--- config.mk ---
export PLATFORM = asap7
export DESIGN_NAME = muldiv_unit
export DESIGN_NICKNAME = d
export VERILOG_FILES = /design/src/rtl/muldiv_unit_pkg.sv /design/src/rtl/muldiv_unit_div_core.sv /design/src/rtl/muldiv_unit.sv
export SDC_FILE = /design/constraint.sdc
export NUM_CORES = 2
export LEC_CHECK = 0
export ABC_AREA = 1
export BUFFER_PORTS_ARGS = -buffer_cell BUFx4_ASAP7_75t_R
export CAP_MARGIN = 20
export CORE_UTILIZATION = 60
export CORNER = TC
export CTS_CLUSTER_DIAMETER = 8
export DETAILED_ROUTE_END_ITERATION = 6
export PLACE_DENSITY = 0.84
export SLEW_MARGIN = 0
export SYNTH_ARGS = -nofsm -noshare
export SYNTH_HDL_FRONTEND = slang
export SYNTH_HIERARCHICAL = 1
export SYNTH_MINIMUM_KEEP_SIZE = 0
export SYNTH_SLANG_ARGS = --single-unit
--- constraint.sdc ---
# times in ps, capacitances in fF
create_clock -name clk -period 1790 [get_ports clk]
set_input_delay 89.5 -clock clk [delete_from_list [all_inputs] [get_ports clk]]
set_output_delay 89.5 -clock clk [all_outputs]
set_load 1 [all_outputs]
--- src/rtl/muldiv_unit_pkg.sv ---
// Shared RV32M constants: ALUControl M-op codes and the muldiv FSM state encoding.
// Decode and the main ALU import the same codes.
package muldiv_unit_pkg;

   localparam logic [4:0] ALU_MUL    = 5'b10000;
   localparam logic [4:0] ALU_MULH   = 5'b10001;
   localparam logic [4:0] ALU_MULHSU = 5'b10010;
   localparam logic [4:0] ALU_MULHU  = 5'b10011;
   localparam logic [4:0] ALU_DIV    = 5'b10100;
   localparam logic [4:0] ALU_DIVU   = 5'b10101;
   localparam logic [4:0] ALU_REM    = 5'b10110;
   localparam logic [4:0] ALU_REMU   = 5'b10111;

   localparam logic [1:0] M_OP_PREFIX = 2'b10;

   typedef enum logic [1:0] {
      ST_IDLE = 2'd0,
      ST_MUL  = 2'd1,
      ST_DIV  = 2'd2,
      ST_DONE = 2'd3
   } state_t;

   function automatic logic is_m_op(input logic [4:0] ctrl);
      return ctrl[4:3] == M_OP_PREFIX;
   endfunction

endpackage

--- src/rtl/muldiv_unit_div_core.sv ---
// Iterative 32-bit unsigned restoring divider, one quotient bit per cycle.
// last is high in the final iteration cycle, where quotient/remainder carry the finished values.
module div_restoring_core (
   input  logic        clk,
   input  logic        rst,
   input  logic        start,
   input  logic        kill,
   input  logic [31:0] dividend,
   input  logic [31:0] divisor,
   output logic        last,
   output logic [31:0] quotient,
   output logic [31:0] remainder
);

   logic        active_reg;
   logic [4:0]  cnt_reg;
   logic [31:0] dvd_reg;
   logic [31:0] dsr_reg;
   logic [32:0] rem_reg;

   logic [32:0] rem_shift;
   logic [33:0] diff;
   logic        ge;
   logic [32:0] rem_next;
   logic [31:0] dvd_next;

   always_comb begin
      rem_shift = {rem_reg[31:0], dvd_reg[31]};
      diff      = {1'b0, rem_shift} - {2'b00, dsr_reg};
      // A set top bit means the shifted remainder already exceeds any 32-bit divisor.
      ge        = rem_reg[32] | ~diff[33];
      rem_next  = ge ? diff[32:0] : rem_shift;
      dvd_next  = {dvd_reg[30:0], ge};
   end

   assign last      = active_reg & (cnt_reg == 5'd0);
   assign quotient  = dvd_next;
   assign remainder = rem_next[31:0];

   always_ff @(posedge clk or posedge rst) begin
      if (rst) begin
         active_reg <= 1'b0;
         cnt_reg    <= 5'd0;
         dvd_reg    <= '0;
         dsr_reg    <= '0;
         rem_reg    <= '0;
      end else if (kill) begin
         active_reg <= 1'b0;
         cnt_reg    <= 5'd0;
      end else if (start) begin
         active_reg <= 1'b1;
         cnt_reg    <= 5'd31;
         dvd_reg    <= dividend;
         dsr_reg    <= divisor;
         rem_reg    <= '0;
      end else if (active_reg) begin
         dvd_reg <= dvd_next;
         rem_reg <= rem_next;
         cnt_reg <= cnt_reg - 5'd1;
         if (cnt_reg == 5'd0)
            active_reg <= 1'b0;
      end
   end

endmodule

--- src/rtl/muldiv_unit.sv ---
// RV32M execution unit: single-cycle multiply, 32-cycle restoring divide with sign fix-up,
// divide special cases resolved at accept, pipeline stall and one-cycle done pulse.
module muldiv_unit
   import muldiv_unit_pkg::*;
#(
   parameter int XLEN = 32
) (
   input  logic            clk,
   input  logic            rst,
   input  logic            in_valid_i,
   input  logic [4:0]      alu_control_i,
   input  logic [XLEN-1:0] op_a_i,
   input  logic [XLEN-1:0] op_b_i,
   input  logic            flush_i,
   output logic            stall_o,
   output logic            busy_o,
   output logic            done_o,
   output logic [XLEN-1:0] result_o
);

   state_t      state_reg;
   logic [2:0]  funct3_reg;
   logic [32:0] mul_a_reg;
   logic [32:0] mul_b_reg;
   logic        q_neg_reg;
   logic        r_neg_reg;
   logic [31:0] result_reg;
   logic        done_reg;
   logic        busy_reg;

   logic        is_m;
   logic        accept;
   logic [2:0]  funct3;
   logic        sign_a;
   logic        sign_b;
   logic        neg_a;
   logic        neg_b;
   logic [31:0] abs_a;
   logic [31:0] abs_b;
   logic        div_zero;
   logic        div_ovf;
   logic        special;
   logic [31:0] special_result;

   logic [63:0] mul_a_ext;
   logic [63:0] mul_b_ext;
   logic [63:0] product;
   logic [31:0] mul_result;

   logic        div_start;
   logic        div_last;
   logic [31:0] div_quot;
   logic [31:0] div_rem;
   logic [31:0] div_result;

   assign is_m   = is_m_op(alu_control_i);
   assign funct3 = alu_control_i[2:0];
   assign accept = (state_reg == ST_IDLE) & in_valid_i & is_m & ~flush_i;

   // Divides are signed for DIV/REM; multiplies sign rs1 for MULH/MULHSU and rs2 for MULH.
   always_comb begin
      if (funct3[2]) begin
         sign_a = ~funct3[0];
         sign_b = ~funct3[0];
      end else begin
         sign_a = (funct3[1:0] == 2'b01) || (funct3[1:0] == 2'b10);
         sign_b = (funct3[1:0] == 2'b01);
      end
      neg_a    = sign_a & op_a_i[31];
      neg_b    = sign_b & op_b_i[31];
      abs_a    = neg_a ? (32'd0 - op_a_i) : op_a_i;
      abs_b    = neg_b ? (32'd0 - op_b_i) : op_b_i;
      div_zero = (op_b_i == 32'd0);
      div_ovf  = sign_a && (op_a_i == 32'h8000_0000) && (op_b_i == 32'hFFFF_FFFF);
      special  = funct3[2] & (div_zero | div_ovf);
      if (div_zero)
         special_result = funct3[1] ? op_a_i : 32'hFFFF_FFFF;
      else
         special_result = funct3[1] ? 32'd0 : 32'h8000_0000;
   end

   always_comb begin
      mul_a_ext  = {{31{mul_a_reg[32]}}, mul_a_reg};
      mul_b_ext  = {{31{mul_b_reg[32]}}, mul_b_reg};
      product    = mul_a_ext * mul_b_ext;
      mul_result = (funct3_reg == 3'b000) ? product[31:0] : product[63:32];
   end

   assign div_start = accept & funct3[2] & ~special;

   div_restoring_core u_div (
      .clk       (clk),
      .rst       (rst),
      .start     (div_start),
      .kill      (flush_i),
      .dividend  (abs_a),
      .divisor   (abs_b),
      .last      (div_last),
      .quotient  (div_quot),
      .remainder (div_rem)
   );

   always_comb begin
      if (funct3_reg[1])
         div_result = r_neg_reg ? (32'd0 - div_rem) : div_rem;
      else
         div_result = q_neg_reg ? (32'd0 - div_quot) : div_quot;
   end

   always_ff @(posedge clk or posedge rst) begin
      if (rst) begin
         state_reg  <= ST_IDLE;
         funct3_reg <= 3'b000;
         mul_a_reg  <= '0;
         mul_b_reg  <= '0;
         q_neg_reg  <= 1'b0;
         r_neg_reg  <= 1'b0;
         result_reg <= '0;
         done_reg   <= 1'b0;
         busy_reg   <= 1'b0;
      end else begin
         done_reg <= 1'b0;
         case (state_reg)
            ST_IDLE: begin
               if (accept) begin
                  funct3_reg <= funct3;
                  if (!funct3[2]) begin
                     mul_a_reg <= {sign_a & op_a_i[31], op_a_i};
                     mul_b_reg <= {sign_b & op_b_i[31], op_b_i};
                     state_reg <= ST_MUL;
                     busy_reg  <= 1'b1;
                  end else if (special) begin
                     result_reg <= special_result;
                     state_reg  <= ST_DONE;
                     done_reg   <= 1'b1;
                  end else begin
                     q_neg_reg <= neg_a ^ neg_b;
                     r_neg_reg <= neg_a;
                     state_reg <= ST_DIV;
                     busy_reg  <= 1'b1;
                  end
               end
            end
            ST_MUL: begin
               busy_reg <= 1'b0;
               if (flush_i) begin
                  state_reg <= ST_IDLE;
               end else begin
                  result_reg <= mul_result;
                  state_reg  <= ST_DONE;
                  done_reg   <= 1'b1;
               end
            end
            ST_DIV: begin
               if (flush_i) begin
                  state_reg <= ST_IDLE;
                  busy_reg  <= 1'b0;
               end else if (div_last) begin
                  result_reg <= div_result;
                  state_reg  <= ST_DONE;
                  done_reg   <= 1'b1;
                  busy_reg   <= 1'b0;
               end
            end
            default: begin
               state_reg <= ST_IDLE;
            end
         endcase
      end
   end

   assign busy_o   = busy_reg;
   assign done_o   = done_reg;
   assign result_o = result_reg;
   assign stall_o  = in_valid_i & is_m & ~done_reg;

endmodule

==> flow_summary_export.csv <==
group,metric,value,unit
route,drc,0,
worst_setup_path,critical_path.max_stage_delay,160,ps
route,final_antenna_net_count,0,
job,max-cap-violations,0,
die,initial_core_util,0.6040,
die,die_w,39.44,um
global_route,grt_overflow,0,
worst_setup_path,r2r_cells,30,
timing,fin_crit_sh,0.7395,
worst_setup_path,worstSetupPathType,"reg2reg",
logic_synthesis,ys_top_cells_by_count,"INVx1 (2451), NOR2x1 (1432), FAx1 (1082), AO21x1 (393), BUFx2 (370)",
die,pin_count,108,
clock_tree,cts_setup_buffers,0,
route,drtIter0Drc,1519,
final_layout,final_util,0.6184,
logic_synthesis,yosysTopAreaCell,"FAx1",
timing,clock.fmax,755.4,MHz
global_route,grt_pass1_vias,60263,
worst_setup_path,r2r_end,"result_o[30]$_DFFE_PP0P_",
clock_tree,cts_buffers,26,
timing,slew-limit-headroom,0.1742,
final_layout,syn2layout_area_growth,2.385,%
final_layout,drive_gt1_frac,0.1441,
worst_setup_path,crit_path_end_kind,"flip-flop",
final_layout,nets,9246,
timing,drv_slew,0,
clock_tree,cts.clk_slew.worst_paths,14,ps
timing,fin_crit,1324,ps
worst_setup_path,required,1869,ps
global_route,grt_start_max_net_pins,72,
worst_setup_path,startpoint_type,"flip-flop",
logic_synthesis,async_flop_share,1.000,
worst_setup_path,arrival,1402,ps
logic_synthesis,yosysTopAreaCellShare,0.2626,
worst_setup_path,r2r_setup_slack,466,ps
final_layout,diodes,0,
clock_tree,clockBufferDepth,3,
logic_synthesis,synth_most_common_cell,"INVx1",
logic_synthesis,synthFlopType,"DFFASRHQNx1",
place,routabilityCongestion,0.6659,
logic_synthesis,ys.warnings.count,33,
clock_tree,ctsHoldBuffers,0,
route,post_drt_wl_per_cell,2.505,um
route,drtPass1Iterations,5,
logic_synthesis,synthTopCellsByArea,"FAx1 (26%), NOR2x1 (15%), INVx1 (13%)",
hold_path,hold_path.class,"in2async",
worst_setup_path,cp_max_fo,33,
die,die-area,0.001555,mm^2
die,row_count,138,
timing,fin_tns_setup,0,ps
timing,skew,14.67,ps
die,die_height,39.44,um
worst_setup_path,cp_slowest_cell,"FAx1",
clock_tree,cts_resized,0,
logic_synthesis,synth.avg_cell_area,0.1043,um^2
clock_tree,cts_tree,"done",
global_route,track_usage,0.1653,
route,num_vias,62052,
logic_synthesis,seq_area_frac_synth,0.09466,
clock_tree,clock_latency,106,ps
logic_synthesis,syn-cell-area,841.0,um^2
clock_tree,root_buffer,"BUFx8",
die,core_area,0.001392,mm^2
place,dp_hpwl,17300,um
worst_setup_path,crit_top_cell,"INVx1",
route,vias_per_cell,7.337,
global_route,grt_first_pass_wirelength,32650,um
clock_tree,clock_sinks,210,
timing,worst_slew_pin_slew,264.3,ps
timing,rsz0062_at_grt,"no",
timing,finalHoldViolCount,0,
timing,finalSetupViolations,0,
logic_synthesis,synth_cells,8062,
worst_setup_path,r2r-start,"mul_b_reg[7]$_DFFE_PP0P_",
clock_tree,cts-htree-levels,1,
route,routed_wl,21190,um
logic_synthesis,yosys.cell_types.count,50,
outcome,status,"finished, final reports clean",
logic_synthesis,synth_seq_cells,210,
place,portBuffers,107,
cell families (layout without fill, tap and decap cells):
family	Yosys count	in the layout	synth area share
simple gates	2394	2394	0.2599
flops	210	210	0.09466
buf+inv	2887	2728	0.1672
other cells	2	210	0.0001040
xor+xnor	436	436	0.08335
compound gates	1045	1045	0.1313
fa+ha+maj	1088	1088	0.2635
critical path, delay by kind of cell (launching register included):
| family | cells | cell delay, ps |
|---|---|---|
| AO/OA/AOI/OAI | 6 | 218 |
| XOR/XNOR | 1 | 41 |
| adder cells (fa/ha/maj) | 5 | 410 |
| buffers and inverters | 8 | 270 |
| flip-flops | 1 | 54 |
| AND/OR/NAND/NOR | 10 | 288 |
layer usage:
metal / global-route usage / up-vias / routed length, um
M1: - / 20470 / -
M5: 0.05204 / 24 / 1158
M7: 0.003756 / - / 58
M3: 0.3555 / 6205 / 10930
M4: 0.05798 / 735 / 3932
M2: 0.3390 / 34610 / 5089
M6: 0.0003144 / 8 / 16
cell usage in the layout, fill, tap and decap left out, types with 253 or more instances in the layout:
cell type / instances
INVx1: 2447
OAI21x1: 260
AO21x1: 392
NAND2x1: 307
FAx1: 1082
AOI21x1: 253
NOR2x1: 1432
XOR2x2: 350
AND2x2: 288
how the worst max path moves through the flow:
stage / from / depth (start not counted) / slack (ps) / to
global placement: mul_b_reg[7]$_DFFE_PP0P_ / 30 / 497 / result_o[30]$_DFFE_PP0P_
CTS: mul_b_reg[7]$_DFFE_PP0P_ / 30 / 476 / result_o[30]$_DFFE_PP0P_
finish: mul_b_reg[7]$_DFFE_PP0P_ / 30 / 466 / result_o[30]$_DFFE_PP0P_
detailed placement: mul_b_reg[7]$_DFFE_PP0P_ / 30 / 479 / result_o[30]$_DFFE_PP0P_
global route: mul_b_reg[7]$_DFFE_PP0P_ / 30 / 419 / result_o[30]$_DFFE_PP0P_
floorplan: mul_a_reg[32]$_DFFE_PP0P_ / 31 / 579 / result_o[30]$_DFFE_PP0P_
final cells by class:
cell class,count,area (um^2)
clock buffer,27,8.223
multi-input combinational,4963,620.7
tap,346,10.09
sequential,210,79.61
timing repair buffer,198,19.58
clock inverter,21,4.534
inverter,2482,109.1
tie,210,9.185
fill,6684,531.3
per-stage QoR:
step	hold slack, ps	instances	setup WS [ps]	cell area [um^2]
detailed placement	58.62	8409	478.9	848.3
finish	19.62	8457	466.3	861.1
global route	19.83	8457	419.2	861.1
global placement	57.52	8409	496.8	848.3
CTS	20.64	8457	475.6	861.1
floorplan	54.76	8270	579.1	850.1
Power is left out: the tool's default activity adds up to more than one toggle a clock period on the data nets, which glitch-free logic cannot reach.
